$ cat src/rtl/vme_reg_bank_pipe.sv
// VME-side control register bank: NREGS masked 32-bit registers with reset values, write
// strobes, unmapped-address errors and optional input/output pipeline stages.
module vme_reg_bank_pipe #(
  parameter int unsigned         NREGS    = 4,
  parameter int unsigned         ADDR_W   = 4,
  parameter logic [32*NREGS-1:0] RST_VAL  = {NREGS{32'h0}},
  parameter logic [32*NREGS-1:0] RW_MASK  = {NREGS{~32'h0}},
  parameter bit                  PIPE_IN  = 1'b1,
  parameter bit                  PIPE_OUT = 1'b1
) (
  input  logic                 Clk,
  input  logic                 Rst,
  input  logic [ADDR_W-1:0]    VMEAddr,
  input  logic [31:0]          VMEWrData,
  input  logic                 VMEWrMem,
  input  logic                 VMERdMem,
  output logic [31:0]          VMERdData,
  output logic                 VMERdDone,
  output logic                 VMEWrDone,
  output logic                 VMERdError,
  output logic                 VMEWrError,
  output logic [32*NREGS-1:0]  regs_o,
  output logic [NREGS-1:0]     wr_strobe_o
);

  localparam logic [ADDR_W:0] NRegsW = (ADDR_W+1)'(NREGS);

  function automatic logic mapped(input logic [ADDR_W-1:0] a);
    return {1'b0, a} < NRegsW;
  endfunction

  logic              wr_v;
  logic [ADDR_W-1:0] wr_a;
  logic [31:0]       wr_dat;

  if (PIPE_IN) begin : g_pipe_in
    logic              wr_v_q;
    logic [ADDR_W-1:0] wr_a_q;
    logic [31:0]       wr_dat_q;

    always_ff @(posedge Clk or posedge Rst) begin
      if (Rst) begin
        wr_v_q   <= 1'b0;
        wr_a_q   <= '0;
        wr_dat_q <= '0;
      end else begin
        wr_v_q   <= VMEWrMem;
        wr_a_q   <= VMEAddr;
        wr_dat_q <= VMEWrData;
      end
    end

    assign wr_v   = wr_v_q;
    assign wr_a   = wr_a_q;
    assign wr_dat = wr_dat_q;
  end else begin : g_no_pipe_in
    assign wr_v   = VMEWrMem;
    assign wr_a   = VMEAddr;
    assign wr_dat = VMEWrData;
  end

  logic [NREGS-1:0][31:0] regs_q, regs_d;
  logic [NREGS-1:0]       strobe_q, strobe_d;
  logic                   wr_done_q, wr_err_q;

  // Unmapped addresses match no k, so they leave the bank and strobes untouched.
  always_comb begin
    regs_d   = regs_q;
    strobe_d = '0;
    for (int unsigned k = 0; k < NREGS; k++) begin
      if (wr_v && (wr_a == ADDR_W'(k))) begin
        regs_d[k]   = (regs_q[k] & ~RW_MASK[32*k +: 32]) | (wr_dat & RW_MASK[32*k +: 32]);
        strobe_d[k] = 1'b1;
      end
    end
  end

  always_ff @(posedge Clk or posedge Rst) begin
    if (Rst) begin
      regs_q    <= RST_VAL & RW_MASK;
      strobe_q  <= '0;
      wr_done_q <= 1'b0;
      wr_err_q  <= 1'b0;
    end else begin
      regs_q    <= regs_d;
      strobe_q  <= strobe_d;
      wr_done_q <= wr_v;
      wr_err_q  <= wr_v & ~mapped(wr_a);
    end
  end

  logic [31:0] rd_data_c;
  logic        rd_err_c;

  always_comb begin
    rd_data_c = '0;
    for (int unsigned k = 0; k < NREGS; k++) begin
      if (VMERdMem && (VMEAddr == ADDR_W'(k))) begin
        rd_data_c = regs_q[k] & RW_MASK[32*k +: 32];
      end
    end
  end

  assign rd_err_c = VMERdMem & ~mapped(VMEAddr);

  if (PIPE_OUT) begin : g_pipe_out
    logic [31:0] rd_data_q;
    logic        rd_done_q, rd_err_q;

    always_ff @(posedge Clk or posedge Rst) begin
      if (Rst) begin
        rd_data_q <= '0;
        rd_done_q <= 1'b0;
        rd_err_q  <= 1'b0;
      end else begin
        rd_data_q <= rd_data_c;
        rd_done_q <= VMERdMem;
        rd_err_q  <= rd_err_c;
      end
    end

    assign VMERdData  = rd_data_q;
    assign VMERdDone  = rd_done_q;
    assign VMERdError = rd_err_q;
  end else begin : g_no_pipe_out
    assign VMERdData  = rd_data_c;
    assign VMERdDone  = VMERdMem;
    assign VMERdError = rd_err_c;
  end

  assign regs_o      = regs_q;
  assign wr_strobe_o = strobe_q;
  assign VMEWrDone   = wr_done_q;
  assign VMEWrError  = wr_err_q;

endmodule

$ cat config.mk
export PLATFORM = asap7
export DESIGN_NAME = vme_reg_bank_pipe
export DESIGN_NICKNAME = d
export VERILOG_FILES = /design/src/rtl/vme_reg_bank_pipe.sv
export SDC_FILE = /design/constraint.sdc
export NUM_CORES = 1
export LEC_CHECK = 0
export ABC_CLOCK_PERIOD_IN_PS = 800
export BUFFER_PORTS_ARGS = -buffer_cell BUFx3_ASAP7_75t_R
export CAP_MARGIN = 15
export CORE_ASPECT_RATIO = 0.5
export CORE_MARGIN = 1.5
export CORE_UTILIZATION = 55
export CORNER = BC
export DETAILED_ROUTE_END_ITERATION = 7
export PLACE_DENSITY = 0.9
export SLEW_MARGIN = 20
export SYNTH_ARGS = -nofsm -noshare
export SYNTH_HDL_FRONTEND = slang
export SYNTH_SLANG_ARGS = --single-unit
$ cat constraint.sdc
# times in ps, capacitances in fF
create_clock -name Clk -period 800 [get_ports Clk]
set_input_delay 0 -clock Clk [delete_from_list [all_inputs] [get_ports Clk]]
set_output_delay 0 -clock Clk [all_outputs]
set_load 1 [all_outputs]
==> run_summary.xml, run 1 <==
<?xml version="1.0" encoding="UTF-8"?>
<metrics>
  <group name="status">
    <metric name="run_status" unit="">finished with violations</metric>
    <metric name="violations" unit="">negative hold slack</metric>
  </group>
  <group name="placement">
    <metric name="detailedPlacementHpwl" unit="um">1980</metric>
    <metric name="placed_area" unit="um2">152</metric>
    <metric name="placedCellCount" unit="">1217</metric>
    <metric name="routabilityCongestion" unit="">0.566</metric>
    <metric name="io_buffers" unit="">207</metric>
  </group>
  <group name="yosys">
    <metric name="async_s_r_ff_share_synth" unit="">1.00</metric>
    <metric name="postSynthRegisterBits" unit="">205</metric>
    <metric name="synthDominantAreaCellType" unit="">DFFASRHQNx1_ASAP7_75t_R</metric>
    <metric name="syn_area" unit="um2">127</metric>
    <metric name="yosys_warnings" unit="">1</metric>
    <metric name="yosys-top-cells-count" unit="">205 x DFFASRHQNx1_ASAP7_75t_R, 173 x INVx1_ASAP7_75t_R, 133 x NAND2x1_ASAP7_75t_R, 133 x OA21x2_ASAP7_75t_R, 32 x OAI22x1_ASAP7_75t_R</metric>
    <metric name="synth_cells" unit="">767</metric>
    <metric name="ys.flop_type" unit="">DFFASRHQNx1_ASAP7_75t_R</metric>
    <metric name="avgSynthCellArea" unit="um2">0.165</metric>
    <metric name="synth_top_area_frac" unit="">0.614</metric>
    <metric name="synthTopCellsByArea" unit="">DFFASRHQNx1_ASAP7_75t_R 61%, OA21x2_ASAP7_75t_R 11%, NAND2x1_ASAP7_75t_R 9.2%, INVx1_ASAP7_75t_R 6.0%, OAI22x1_ASAP7_75t_R 3.7%</metric>
    <metric name="synthMostInstantiatedCell" unit="">DFFASRHQNx1_ASAP7_75t_R</metric>
    <metric name="number_of_different_library_cells_in_the_post_synthesis_netlist" unit="">20</metric>
    <metric name="ys_seq_area_frac" unit="">0.614</metric>
  </group>
  <group name="critical_path">
    <metric name="cp-start-kind" unit="">flip-flop</metric>
    <metric name="worstPathMaxFanout" unit="">65</metric>
    <metric name="worstSetupPathType" unit="">reg2reg</metric>
    <metric name="setup.worst_path.end_class" unit="">flip-flop</metric>
    <metric name="rr_worst_depth" unit="">3</metric>
    <metric name="worst_setup_startpoint" unit="">g_pipe_in.wr_a_q[0]</metric>
    <metric name="critical_path.reg2reg.startpoint" unit="">g_pipe_in.wr_a_q[0]</metric>
    <metric name="required" unit="ps">842</metric>
    <metric name="reg2reg_setup_slack" unit="ps">540</metric>
    <metric name="arrival" unit="ps">302</metric>
    <metric name="reg2reg_to" unit="">regs_o[44]</metric>
    <metric name="crit_path_capture" unit="">regs_o[44]</metric>
  </group>
  <group name="global_routing">
    <metric name="grt_overflow" unit="">0</metric>
    <metric name="grt_start_max_net_pins" unit="">105</metric>
    <metric name="grt_use_total" unit="">0.114</metric>
    <metric name="grt_pass1_vias" unit="">9184</metric>
    <metric name="global_route_wire_length_before_repair" unit="um">4930</metric>
  </group>
  <group name="timing">
    <metric name="report.final.setup_viol" unit="">0</metric>
    <metric name="finalMaxSlewViolations" unit="">0</metric>
    <metric name="hold_viol" unit="">6</metric>
    <metric name="tns" unit="ps">0</metric>
    <metric name="max_slew_margin_vs_limit" unit="">0.193</metric>
    <metric name="clock-skew-final" unit="ps">5.87</metric>
    <metric name="grt_setup_unrepaired" unit="">false</metric>
    <metric name="maxClockFrequency" unit="MHz">3850</metric>
    <metric name="period_share" unit="">0.325</metric>
    <metric name="min_period" unit="ps">260</metric>
    <metric name="tightest_slew" unit="ps">258</metric>
    <metric name="hold-worst-slack" unit="ps">-12.8</metric>
  </group>
  <group name="pwr">
    <metric name="static_leakage" unit="nW">83.4</metric>
    <metric name="ir_worst_vdd" unit="mV">2.72</metric>
    <metric name="power.density" unit="mW/mm2">5810</metric>
  </group>
  <group name="routing">
    <metric name="dr.first_iter.drc_count" unit="">250</metric>
    <metric name="overall_routed_net_length" unit="um">3230</metric>
    <metric name="detail_route.drc_violations" unit="">0</metric>
    <metric name="ant_nets" unit="">0</metric>
    <metric name="via_per_instance_ratio" unit="">6.68</metric>
    <metric name="post_drt_wl_per_cell" unit="um">2.21</metric>
    <metric name="drt_pass1_iterations" unit="">4</metric>
    <metric name="vias" unit="">9773</metric>
  </group>
  <group name="clocking">
    <metric name="clock-sinks" unit="">205</metric>
    <metric name="clock_tree.htree_level_count" unit="">1</metric>
    <metric name="postCtsResizedCells" unit="">0</metric>
    <metric name="clk_path_buf_depth" unit="">3</metric>
    <metric name="cts_tree" unit="">done</metric>
    <metric name="clk_root_buffer_cell" unit="">BUFx8_ASAP7_75t_R</metric>
    <metric name="clk_pin_slew_worst_paths" unit="ps">17</metric>
    <metric name="clock_latency" unit="ps">59</metric>
    <metric name="cts_made_buffers" unit="">11</metric>
    <metric name="postCtsHoldBufs" unit="">227</metric>
    <metric name="post-cts-setup-buffers" unit="">0</metric>
  </group>
  <group name="cells_and_area">
    <metric name="final_cells" unit="">1464</metric>
    <metric name="syn_to_final_growth" unit="%">36.8</metric>
    <metric name="fin_nets" unit="">1423</metric>
    <metric name="multi_input_area" unit="um2">36.8</metric>
    <metric name="stdcell_area" unit="um2">173</metric>
    <metric name="layout-drive-gt1-share" unit="">0.455</metric>
    <metric name="final-seq-area" unit="um2">77.7</metric>
    <metric name="insertedDiodeCount" unit="">0</metric>
    <metric name="fin_util" unit="">0.768</metric>
    <metric name="final.fill_count" unit="">924</metric>
  </group>
  <group name="floorplanning">
    <metric name="die_outline_area" unit="um2">336</metric>
    <metric name="floorplan.core_area" unit="um2">226</metric>
    <metric name="fp-row-count" unit="">39</metric>
    <metric name="floorplan.die.height" unit="um">13.7</metric>
    <metric name="ios" unit="">208</metric>
    <metric name="starting_density_of_the_core" unit="">0.561</metric>
    <metric name="die_width" unit="um">24.5</metric>
  </group>
  <group name="job">
    <metric name="max_cap_violations" unit="">0</metric>
  </group>
  <group name="min_path">
    <metric name="worstHoldPathType" unit="">in2async</metric>
  </group>
</metrics>
## state kept, by name, indices dropped and copies added, names as in the netlist
name / count
g_pipe_in.wr_dat_q: 32
VMERdDone: 1
VMERdData: 32
g_pipe_in.wr_a_q: 4
VMEWrDone: 1
regs_o: 128
g_pipe_in.wr_v_q: 1
VMEWrError: 1
wr_strobe_o: 4
VMERdError: 1
## power by group
group	switching, W	internal [W]	leakage, nW	total, W
registers	0.0000425	0.000412	24.0	0.000454
logic	0.000135	0.000172	55.9	0.000307
clock network	0.000126	0.000120	3.43	0.000247
total	0.000304	0.000703	83.4	0.00101
## per-layer routing
metal,global-route usage,part of all wire,vias to the layer above,wire [um]
M1,-,-,3425,-
M2,0.229,0.27,5280,871
M3,0.268,0.56,872,1810
M4,0.0274,0.13,196,416
M5,0.0253,0.043,0,138
M6,0,0,0,0
M7,0,0,-,0
## layout make-up
type                       count  share of cell area
multi-input combinational    342               0.213
tie                          205              0.0517
clock buffer                  15              0.0201
tap                           78              0.0131
sequential                   205               0.448
inverter                     177              0.0453
timing repair buffer         441               0.208
clock inverter                 1            0.000589
## placed cells by master, fill, tap and decap left out, drive strengths merged
| cell | count |
|---|---|
| AND5 | 4 |
| DFFASRHQN | 205 |
| AND4 | 3 |
| OA21 | 133 |
| AO221 | 28 |
| OA211 | 4 |
| BUF | 456 |
| TIEHI | 205 |
| OAI22 | 32 |
| OR5 | 3 |
| NOR2 | 2 |
| INV | 178 |
| NAND2 | 133 |
## metrics by stage
step / setup slack (ps) / total power [W]
floorplan: 412 / 0.000614
global placement: 560 / 0.000734
detailed placement: 553 / 0.000739
CTS: 549 / 0.00100
global route: 537 / 0.00103
finish: 540 / 0.00101
## cell families (layout without fill, tap and decap cells)
group	count (synthesis)	in the layout	share of synthesized area
compound gates	197	197	0.183
buf+inv	219	634	0.101
flops	205	205	0.614
other cells	1	205	0.000345
simple gates	145	145	0.102
## critical path, stage by stage, from the launching register on
cell	delay (ps)
DFFASRHQNx1_ASAP7_75t_R	50
INVx1_ASAP7_75t_R	17
AND5x2_ASAP7_75t_R	111
OA21x2_ASAP7_75t_R	36
## how the worst min path moves through the flow
| stage | start | endpoint | slack (ps) | cells past startpoint |
|---|---|---|---|---|
| floorplan | VMERdMem | VMERdDone | -10 | 0 |
| global placement | VMEWrData[4] | g_pipe_in.wr_dat_q[4] | 0.2 | 1 |
| detailed placement | VMEWrData[0] | g_pipe_in.wr_dat_q[0] | 0.3 | 1 |
| CTS | Rst | regs_o[110] | 0.9 | 5 |
| global route | Rst | regs_o[42] | 1 | 5 |
| finish | Rst | regs_o[111] | -13 | 5 |
No activity file was read; power rests on OpenSTA's default activity.
==> run 2, diff against run 1 <==
--- a/config.mk
+++ b/config.mk
@@ -5,15 +5,16 @@
 export SDC_FILE = /design/constraint.sdc
 export NUM_CORES = 1
 export LEC_CHECK = 0
-export ABC_CLOCK_PERIOD_IN_PS = 800
+export ABC_AREA = 1
+export ABC_CLOCK_PERIOD_IN_PS = 220
 export BUFFER_PORTS_ARGS = -buffer_cell BUFx3_ASAP7_75t_R
 export CAP_MARGIN = 15
 export CORE_ASPECT_RATIO = 0.5
 export CORE_MARGIN = 1.5
-export CORE_UTILIZATION = 55
+export CORE_UTILIZATION = 51
 export CORNER = BC
 export DETAILED_ROUTE_END_ITERATION = 7
-export PLACE_DENSITY = 0.9
+export PLACE_DENSITY = 0.87
 export SLEW_MARGIN = 20
 export SYNTH_ARGS = -nofsm -noshare
 export SYNTH_HDL_FRONTEND = slang
==> constraint.sdc (replaced) <==
# times in ps, capacitances in fF
create_clock -name Clk -period 220 [get_ports Clk]
set_input_delay 0 -clock Clk [delete_from_list [all_inputs] [get_ports Clk]]
set_output_delay 0 -clock Clk [all_outputs]
set_load 1 [all_outputs]
==> run 2 against run 1 <==
Against the previous run: the flow now finishes without violations; first-iteration DRC count up 22%; final cell count up 9.8%; routed wire length up 16%; final area up 8.3%; largest cell class unchanged.
==> run_summary.xml, run 2 <==
<?xml version="1.0" encoding="UTF-8"?>
<metrics>
  <group name="yosys">
    <metric name="number_of_different_library_cells_in_the_post_synthesis_netlist" unit="">22</metric>
    <metric name="yosys-top-cells-count" unit="">226 x NAND2x1_ASAP7_75t_R, 205 x DFFASRHQNx1_ASAP7_75t_R, 157 x INVx1_ASAP7_75t_R</metric>
    <metric name="ys.flop_type" unit="">DFFASRHQNx1_ASAP7_75t_R</metric>
    <metric name="synthDominantAreaCellType" unit="">DFFASRHQNx1_ASAP7_75t_R</metric>
    <metric name="syn_area" unit="um2">139</metric>
    <metric name="postSynthRegisterBits" unit="">205</metric>
    <metric name="synthMostInstantiatedCell" unit="">NAND2x1_ASAP7_75t_R</metric>
    <metric name="ys_seq_area_frac" unit="">0.559</metric>
    <metric name="avgSynthCellArea" unit="um2">0.157</metric>
    <metric name="synthTopCellsByArea" unit="">DFFASRHQNx1_ASAP7_75t_R 56%, NAND2x1_ASAP7_75t_R 14%, AOI22x1_ASAP7_75t_R 5.9%, OAI21x1_ASAP7_75t_R 5.4%, OR5x1_ASAP7_75t_R 5.4%</metric>
    <metric name="yosys_warnings" unit="">1</metric>
    <metric name="synth_top_area_frac" unit="">0.559</metric>
    <metric name="synth_cells" unit="">886</metric>
    <metric name="async_s_r_ff_share_synth" unit="">1.00</metric>
  </group>
  <group name="global_routing">
    <metric name="grt_pass1_vias" unit="">10700</metric>
    <metric name="grt_use_total" unit="">0.117</metric>
    <metric name="grt_start_max_net_pins" unit="">65</metric>
    <metric name="global_route_wire_length_before_repair" unit="um">5780</metric>
    <metric name="grt_overflow" unit="">0</metric>
  </group>
  <group name="pwr">
    <metric name="internal_power" unit="W">0.00237</metric>
    <metric name="total_switching_power" unit="W">0.00124</metric>
    <metric name="switching_share" unit="">0.343</metric>
    <metric name="pwr-share-seq" unit="">0.398</metric>
    <metric name="share_comb_of_total_power" unit="">0.332</metric>
    <metric name="power.density" unit="mW/mm2">19200</metric>
    <metric name="ir_worst_vdd" unit="mV">10.7</metric>
    <metric name="static_leakage" unit="nW">91.1</metric>
    <metric name="p_clk_frac" unit="">0.270</metric>
  </group>
  <group name="critical_path">
    <metric name="worstSetupPathType" unit="">reg2reg</metric>
    <metric name="arrival" unit="ps">249</metric>
    <metric name="cp-start-kind" unit="">flip-flop</metric>
    <metric name="setup.worst_path.end_class" unit="">flip-flop</metric>
    <metric name="worstPathMaxFanout" unit="">33</metric>
    <metric name="required" unit="ps">263</metric>
  </group>
  <group name="clocking">
    <metric name="clock-sinks" unit="">205</metric>
    <metric name="clk_root_buffer_cell" unit="">BUFx8_ASAP7_75t_R</metric>
    <metric name="postCtsResizedCells" unit="">0</metric>
    <metric name="clock_tree.htree_level_count" unit="">1</metric>
    <metric name="cts_made_buffers" unit="">11</metric>
    <metric name="clock_latency" unit="ps">60</metric>
    <metric name="cts_tree" unit="">done</metric>
    <metric name="clk_path_buf_depth" unit="">3</metric>
    <metric name="clk_pin_slew_worst_paths" unit="ps">15</metric>
  </group>
  <group name="routing">
    <metric name="m2_wl" unit="um">981</metric>
    <metric name="via_per_instance_ratio" unit="">6.96</metric>
    <metric name="drt_pass1_iterations" unit="">4</metric>
    <metric name="dr.first_iter.drc_count" unit="">305</metric>
    <metric name="detail_route.drc_violations" unit="">0</metric>
    <metric name="post_drt_wl_per_cell" unit="um">2.34</metric>
    <metric name="vias" unit="">11200</metric>
    <metric name="m4_length" unit="um">518</metric>
    <metric name="wl_m3" unit="um">2050</metric>
    <metric name="overall_routed_net_length" unit="um">3770</metric>
    <metric name="ant_nets" unit="">0</metric>
  </group>
  <group name="timing">
    <metric name="finalMaxSlewViolations" unit="">0</metric>
    <metric name="tns" unit="ps">0</metric>
    <metric name="period_share" unit="">0.934</metric>
    <metric name="grt_setup_unrepaired" unit="">false</metric>
    <metric name="maxClockFrequency" unit="MHz">4870</metric>
    <metric name="final_critical_path_setup_slack" unit="ps">14.6</metric>
    <metric name="clock-skew-final" unit="ps">5.53</metric>
    <metric name="hold_viol" unit="">0</metric>
    <metric name="tightest_slew" unit="ps">146</metric>
    <metric name="min_period" unit="ps">205</metric>
    <metric name="hold-worst-slack" unit="ps">2.29</metric>
    <metric name="max_slew_margin_vs_limit" unit="">0.545</metric>
    <metric name="report.final.setup_viol" unit="">0</metric>
  </group>
  <group name="cells_and_area">
    <metric name="mostFrequentLayoutCell" unit="">BUFx3_ASAP7_75t_R</metric>
    <metric name="stdcell_area" unit="um2">188</metric>
    <metric name="insertedDiodeCount" unit="">0</metric>
    <metric name="commonest_non_fill_non_tap_cells_in_the_layout" unit="">235 x BUFx3_ASAP7_75t_R, 230 x BUFx2_ASAP7_75t_R, 226 x NAND2x1_ASAP7_75t_R, 205 x DFFASRHQNx1_ASAP7_75t_R, 205 x TIEHIx1_ASAP7_75t_R</metric>
    <metric name="fin_nets" unit="">1560</metric>
    <metric name="layout-drive-gt1-share" unit="">0.347</metric>
    <metric name="syn_to_final_growth" unit="%">35.0</metric>
    <metric name="largest_register_ffs" unit="">128</metric>
  </group>
  <group name="placement">
    <metric name="detailedPlacementHpwl" unit="um">2430</metric>
    <metric name="placed_area" unit="um2">167</metric>
    <metric name="place_worst_setup_slack" unit="ps">25.8</metric>
    <metric name="io_buffers" unit="">207</metric>
    <metric name="routabilityCongestion" unit="">0.579</metric>
  </group>
  <group name="floorplanning">
    <metric name="die_outline_area" unit="um2">386</metric>
    <metric name="floorplan.core_area" unit="um2">265</metric>
    <metric name="floorplan.die.height" unit="um">14.7</metric>
    <metric name="ios" unit="">208</metric>
    <metric name="starting_density_of_the_core" unit="">0.525</metric>
    <metric name="die_width" unit="um">26.3</metric>
    <metric name="fp-row-count" unit="">42</metric>
  </group>
  <group name="status">
    <metric name="run_status" unit="">complete, no violations</metric>
  </group>
  <group name="min_path">
    <metric name="worstHoldPathType" unit="">in2reg</metric>
  </group>
  <group name="job">
    <metric name="max_cap_violations" unit="">0</metric>
  </group>
</metrics>
run 2: changes by cell type in the layout (fill, tap and decap cells not counted), moves of 9 or more:
| cell | previous run | this run |
|---|---|---|
| AO221x2_ASAP7_75t_R | 25 | 0 |
| AOI22x1_ASAP7_75t_R | 0 | 56 |
| BUFx3_ASAP7_75t_R | 209 | 235 |
| BUFx6f_ASAP7_75t_R | 1 | 10 |
| INVx1_ASAP7_75t_R | 172 | 156 |
| INVx2_ASAP7_75t_R | 3 | 21 |
| NAND2x1_ASAP7_75t_R | 133 | 226 |
| NAND2x2_ASAP7_75t_R | 0 | 9 |
| OA21x2_ASAP7_75t_R | 133 | 1 |
| OAI21x1_ASAP7_75t_R | 0 | 64 |
| OAI22x1_ASAP7_75t_R | 32 | 0 |
| OR5x1_ASAP7_75t_R | 3 | 64 |
run 2: critical path, stage by stage, from the launching register on:
cell                     delay [ps]
DFFASRHQNx1_ASAP7_75t_R          57
INVx2_ASAP7_75t_R                 9
BUFx3_ASAP7_75t_R                34
NAND2x1_ASAP7_75t_R              23
BUFx3_ASAP7_75t_R                32
NAND2x1_ASAP7_75t_R              12
NAND2x1_ASAP7_75t_R              12
run 2: cell type report:
cell class	count	area, um2
clock buffer	16	3.98
clock inverter	1	0.0729
fill	1117	76.9
inverter	178	8.14
multi-input combinational	445	47.6
sequential	205	77.7
tap	84	2.45
tie	205	8.97
timing repair buffer	474	38.7
run 2: timing repair:
item                                   CTS  global route
endpoints found under the hold margin  120             0
setup buffers                            0             0
hold buffers                           229             0
run 2: worst paths after layout:
kind | depth (start not counted) | to | slack, ps | startpoint
worst min register to register | 1 | regs_o[106] | 40 | g_pipe_in.wr_dat_q[10]
worst min-delay path | 6 | g_pipe_in.wr_a_q[2] | 2 | VMEAddr[2]
min in group asynchronous | 6 | VMERdError | 4 | Rst
worst max register to register | 6 | regs_o[82] | 15 | g_pipe_in.wr_a_q[1]
worst max-delay path | 6 | regs_o[82] | 15 | g_pipe_in.wr_a_q[1]
max in group asynchronous | 6 | regs_o[111] | 151 | Rst
run 2: metal layers:
metal | up-vias | GRT usage | share of wire
M1 | 3874 | - | -
M2 | 5965 | 0.227 | 0.26
M3 | 1107 | 0.275 | 0.55
M4 | 240 | 0.0302 | 0.14
M5 | 0 | 0.0347 | 0.056
M6 | 0 | 0 | 0
M7 | - | 0 | 0
run 2: logic make-up after synthesis:
logic type | Yosys count | share of synthesized area
flip-flops | 205 | 0.559
AND/OR/NAND/NOR | 324 | 0.229
buffers and inverters | 235 | 0.0980
AO/OA/AOI/OAI | 121 | 0.113
other | 1 | 0.000315
run 2: through the flow:
step | std cells | util | power, W
after detailed placement | 1362 | 0.631 | 0.00255
final | 1608 | 0.709 | 0.00361
after floorplan | 1090 | - | 0.00213
after global routing | 1608 | 0.709 | 0.00370
after CTS | 1608 | 0.709 | 0.00359
after global placement | 1362 | 0.631 | 0.00254
run 2: power by group through the flow:
stage,clock network (W),logic (W),registers [W]
final,0.000976,0.00120,0.00144
after global routing,0.00101,0.00125,0.00144
after CTS,0.000968,0.00118,0.00144
after detailed placement,0,0.00109,0.00146
after global placement,0,0.00108,0.00146
after floorplan,0,0.000673,0.00146
==> run 3, diff against run 2 <==
--- a/config.mk
+++ b/config.mk
@@ -15,6 +15,7 @@
 export CORNER = BC
 export DETAILED_ROUTE_END_ITERATION = 7
 export PLACE_DENSITY = 0.87
+export REMOVE_ABC_BUFFERS = 1
 export SLEW_MARGIN = 20
 export SYNTH_ARGS = -nofsm -noshare
 export SYNTH_HDL_FRONTEND = slang
==> run 3 against run 2 <==
Against the previous run: the flow now finishes with violations (negative hold slack); combinational power about the same; final cell count shrank 0.19%; critical path depth shrank 1; utilization fell by 0.17 points; highest routed layer is now M7; largest power group unchanged; clock skew is 1.2 ps higher; clock power is 4.4% lower; first-iteration DRC count is 26% lower; die area did not move; register-to-register slack worse by 7 ps; final area down 0.23%; global-route usage barely moved; clock-buffer cell count is 1 lower.
==> run_summary.xml, run 3 (synthesis results as in run 2) <==
<?xml version="1.0" encoding="UTF-8"?>
<metrics>
  <group name="routing">
    <metric name="m4_length" unit="um">518</metric>
    <metric name="overall_routed_net_length" unit="um">3790</metric>
    <metric name="dr.first_iter.drc_count" unit="">227</metric>
    <metric name="wl_m3" unit="um">2030</metric>
    <metric name="drt_pass1_iterations" unit="">5</metric>
    <metric name="ant_nets" unit="">0</metric>
    <metric name="post_drt_wl_per_cell" unit="um">2.36</metric>
    <metric name="via_per_instance_ratio" unit="">7.02</metric>
    <metric name="detail_route.drc_violations" unit="">0</metric>
    <metric name="vias" unit="">11300</metric>
    <metric name="m2_wl" unit="um">957</metric>
  </group>
  <group name="clocking">
    <metric name="cts_made_buffers" unit="">11</metric>
    <metric name="clock-sinks" unit="">205</metric>
    <metric name="post-cts-setup-buffers" unit="">0</metric>
    <metric name="clk_pin_slew_worst_paths" unit="ps">20</metric>
    <metric name="cts_tree" unit="">done</metric>
    <metric name="clk_path_buf_depth" unit="">3</metric>
    <metric name="clock_latency" unit="ps">61</metric>
    <metric name="clock_tree.htree_level_count" unit="">1</metric>
    <metric name="clk_root_buffer_cell" unit="">BUFx8_ASAP7_75t_R</metric>
  </group>
  <group name="cells_and_area">
    <metric name="commonest_non_fill_non_tap_cells_in_the_layout" unit="">232 x BUFx2_ASAP7_75t_R, 229 x BUFx3_ASAP7_75t_R, 226 x NAND2x1_ASAP7_75t_R, 205 x DFFASRHQNx1_ASAP7_75t_R, 205 x TIEHIx1_ASAP7_75t_R</metric>
    <metric name="mostFrequentLayoutCell" unit="">BUFx2_ASAP7_75t_R</metric>
    <metric name="insertedDiodeCount" unit="">0</metric>
    <metric name="syn_to_final_growth" unit="%">34.7</metric>
    <metric name="final.fill_count" unit="">1044</metric>
    <metric name="stdcell_area" unit="um2">187</metric>
    <metric name="fin_nets" unit="">1557</metric>
    <metric name="layout-drive-gt1-share" unit="">0.346</metric>
    <metric name="largest_register_ffs" unit="">128</metric>
  </group>
  <group name="floorplanning">
    <metric name="die_outline_area" unit="um2">386</metric>
    <metric name="starting_density_of_the_core" unit="">0.525</metric>
    <metric name="die_width" unit="um">26.3</metric>
    <metric name="ios" unit="">208</metric>
    <metric name="floorplan.core_area" unit="um2">265</metric>
    <metric name="floorplan.die.height" unit="um">14.7</metric>
    <metric name="fp-row-count" unit="">42</metric>
  </group>
  <group name="min_path">
    <metric name="startpoint_of_the_tightest_hold_check_path" unit="">VMEAddr[2]</metric>
    <metric name="worstHoldPathType" unit="">in2reg</metric>
  </group>
  <group name="global_routing">
    <metric name="grt_overflow" unit="">0</metric>
    <metric name="global_route_wire_length_before_repair" unit="um">5810</metric>
    <metric name="grt_use_total" unit="">0.117</metric>
    <metric name="grt_start_max_net_pins" unit="">49</metric>
    <metric name="grt_pass1_vias" unit="">10600</metric>
  </group>
  <group name="timing">
    <metric name="min_period" unit="ps">212</metric>
    <metric name="hold_viol" unit="">1</metric>
    <metric name="final_critical_path_setup_slack" unit="ps">7.59</metric>
    <metric name="grt_setup_unrepaired" unit="">false</metric>
    <metric name="max_slew_margin_vs_limit" unit="">0.443</metric>
    <metric name="period_share" unit="">0.966</metric>
    <metric name="tightest_slew" unit="ps">178</metric>
    <metric name="report.final.setup_viol" unit="">0</metric>
    <metric name="clock-skew-final" unit="ps">6.72</metric>
    <metric name="tns" unit="ps">0</metric>
    <metric name="hold-worst-slack" unit="ps">-0.231</metric>
    <metric name="finalMaxSlewViolations" unit="">0</metric>
    <metric name="maxClockFrequency" unit="MHz">4710</metric>
  </group>
  <group name="critical_path">
    <metric name="arrival" unit="ps">262</metric>
    <metric name="reg2reg_setup_slack" unit="ps">8</metric>
    <metric name="crit_path_capture" unit="">regs_o[116]</metric>
    <metric name="setup.worst_path.end_class" unit="">flip-flop</metric>
    <metric name="rr_worst_depth" unit="">5</metric>
    <metric name="worstPathMaxFanout" unit="">34</metric>
    <metric name="reg2reg_to" unit="">regs_o[116]</metric>
    <metric name="cp-start-kind" unit="">flip-flop</metric>
    <metric name="required" unit="ps">270</metric>
    <metric name="worst_setup_startpoint" unit="">g_pipe_in.wr_a_q[1]</metric>
    <metric name="critical_path.reg2reg.startpoint" unit="">g_pipe_in.wr_a_q[1]</metric>
    <metric name="worstSetupPathType" unit="">reg2reg</metric>
  </group>
  <group name="pwr">
    <metric name="power.density" unit="mW/mm2">19100</metric>
    <metric name="ir_worst_vdd" unit="mV">9.66</metric>
    <metric name="internal_power" unit="W">0.00233</metric>
    <metric name="pwr-share-seq" unit="">0.403</metric>
    <metric name="switching_share" unit="">0.348</metric>
    <metric name="p_clk_frac" unit="">0.261</metric>
    <metric name="static_leakage" unit="nW">90.4</metric>
    <metric name="total_switching_power" unit="W">0.00124</metric>
    <metric name="finalPower" unit="W">0.00357</metric>
    <metric name="share_comb_of_total_power" unit="">0.336</metric>
  </group>
  <group name="status">
    <metric name="violations" unit="">negative hold slack</metric>
    <metric name="run_status" unit="">finished with violations</metric>
  </group>
  <group name="placement">
    <metric name="routabilityCongestion" unit="">0.568</metric>
    <metric name="place_worst_setup_slack" unit="ps">23.0</metric>
    <metric name="io_buffers" unit="">207</metric>
    <metric name="detailedPlacementHpwl" unit="um">2400</metric>
    <metric name="placed_area" unit="um2">167</metric>
  </group>
  <group name="job">
    <metric name="max_cap_violations" unit="">0</metric>
  </group>
</metrics>
==> run 3: timing repair <==
action | CTS | global route
hold buffers | 230 | 0
endpoints found under the hold margin | 91 | 0
resized for setup | 0 | 0
==> run 3: how the worst min path moves through the flow <==
| stage | end | slack [ps] | cells past startpoint |
|---|---|---|---|
| floorplan | VMERdDone | -10 | 0 |
| global placement | g_pipe_in.wr_dat_q[9] | 0.3 | 1 |
| detailed placement | g_pipe_in.wr_dat_q[7] | 0.3 | 1 |
| CTS | g_pipe_in.wr_a_q[2] | 0.3 | 6 |
| global route | g_pipe_in.wr_a_q[2] | 1 | 6 |
| finish | g_pipe_in.wr_a_q[2] | -0.2 | 6 |
==> run 3: cell type report <==
cell class / count / area (um2) / share of cell area
well taps: 84 / 2.45 / 0.0131
inverters: 178 / 8.12 / 0.0434
tie cells: 205 / 8.97 / 0.0479
flip-flops and latches: 205 / 77.7 / 0.415
repair buffers: 471 / 38.5 / 0.206
multi-input cells: 445 / 47.6 / 0.254
clock inverters: 2 / 0.146 / 0.000779
clock buffers: 15 / 3.65 / 0.0195
==> run 3: metal layers <==
| metal | vias up | share of wire | track usage |
|---|---|---|---|
| M4 | 269 | 0.14 | 0.0241 |
| M3 | 1140 | 0.54 | 0.269 |
| M2 | 5990 | 0.25 | 0.232 |
| M6 | 2 | 0 | 0.000157 |
| M5 | 2 | 0.072 | 0.0425 |
| M7 | - | 0.0013 | 0.00135 |
| M1 | 3868 | - | - |
==> run 3: worst max-delay path, stage by stage (launching register included) <==
cell and delay [ps]:
DFFASRHQNx1_ASAP7_75t_R 50, BUFx6f_ASAP7_75t_R 23, OR4x2_ASAP7_75t_R 38, BUFx3_ASAP7_75t_R 31, NAND2x1_ASAP7_75t_R 25, OAI21x1_ASAP7_75t_R 11
==> run 3: power groups by stage <==
| stage | Sequential [W] | Clock (W) | Combinational, W |
|---|---|---|---|
| CTS | 0.00144 | 0.000925 | 0.00119 |
| detailed placement | 0.00146 | 0 | 0.00109 |
| global route | 0.00144 | 0.000962 | 0.00125 |
| global placement | 0.00146 | 0 | 0.00108 |
| finish | 0.00144 | 0.000933 | 0.00120 |
| floorplan | 0.00147 | 0 | 0.000661 |
==> run 3: stage by stage <==
stage,cells,utilization,hold WS (ps)
5_1_grt,1605,0.708,1.11
3_5_place_dp,1358,0.630,0.269
3_3_place_gp,1358,0.630,0.251
2_1_floorplan,1033,-,-9.97
6_report,1605,0.708,-0.231
4_1_cts,1605,0.708,0.286
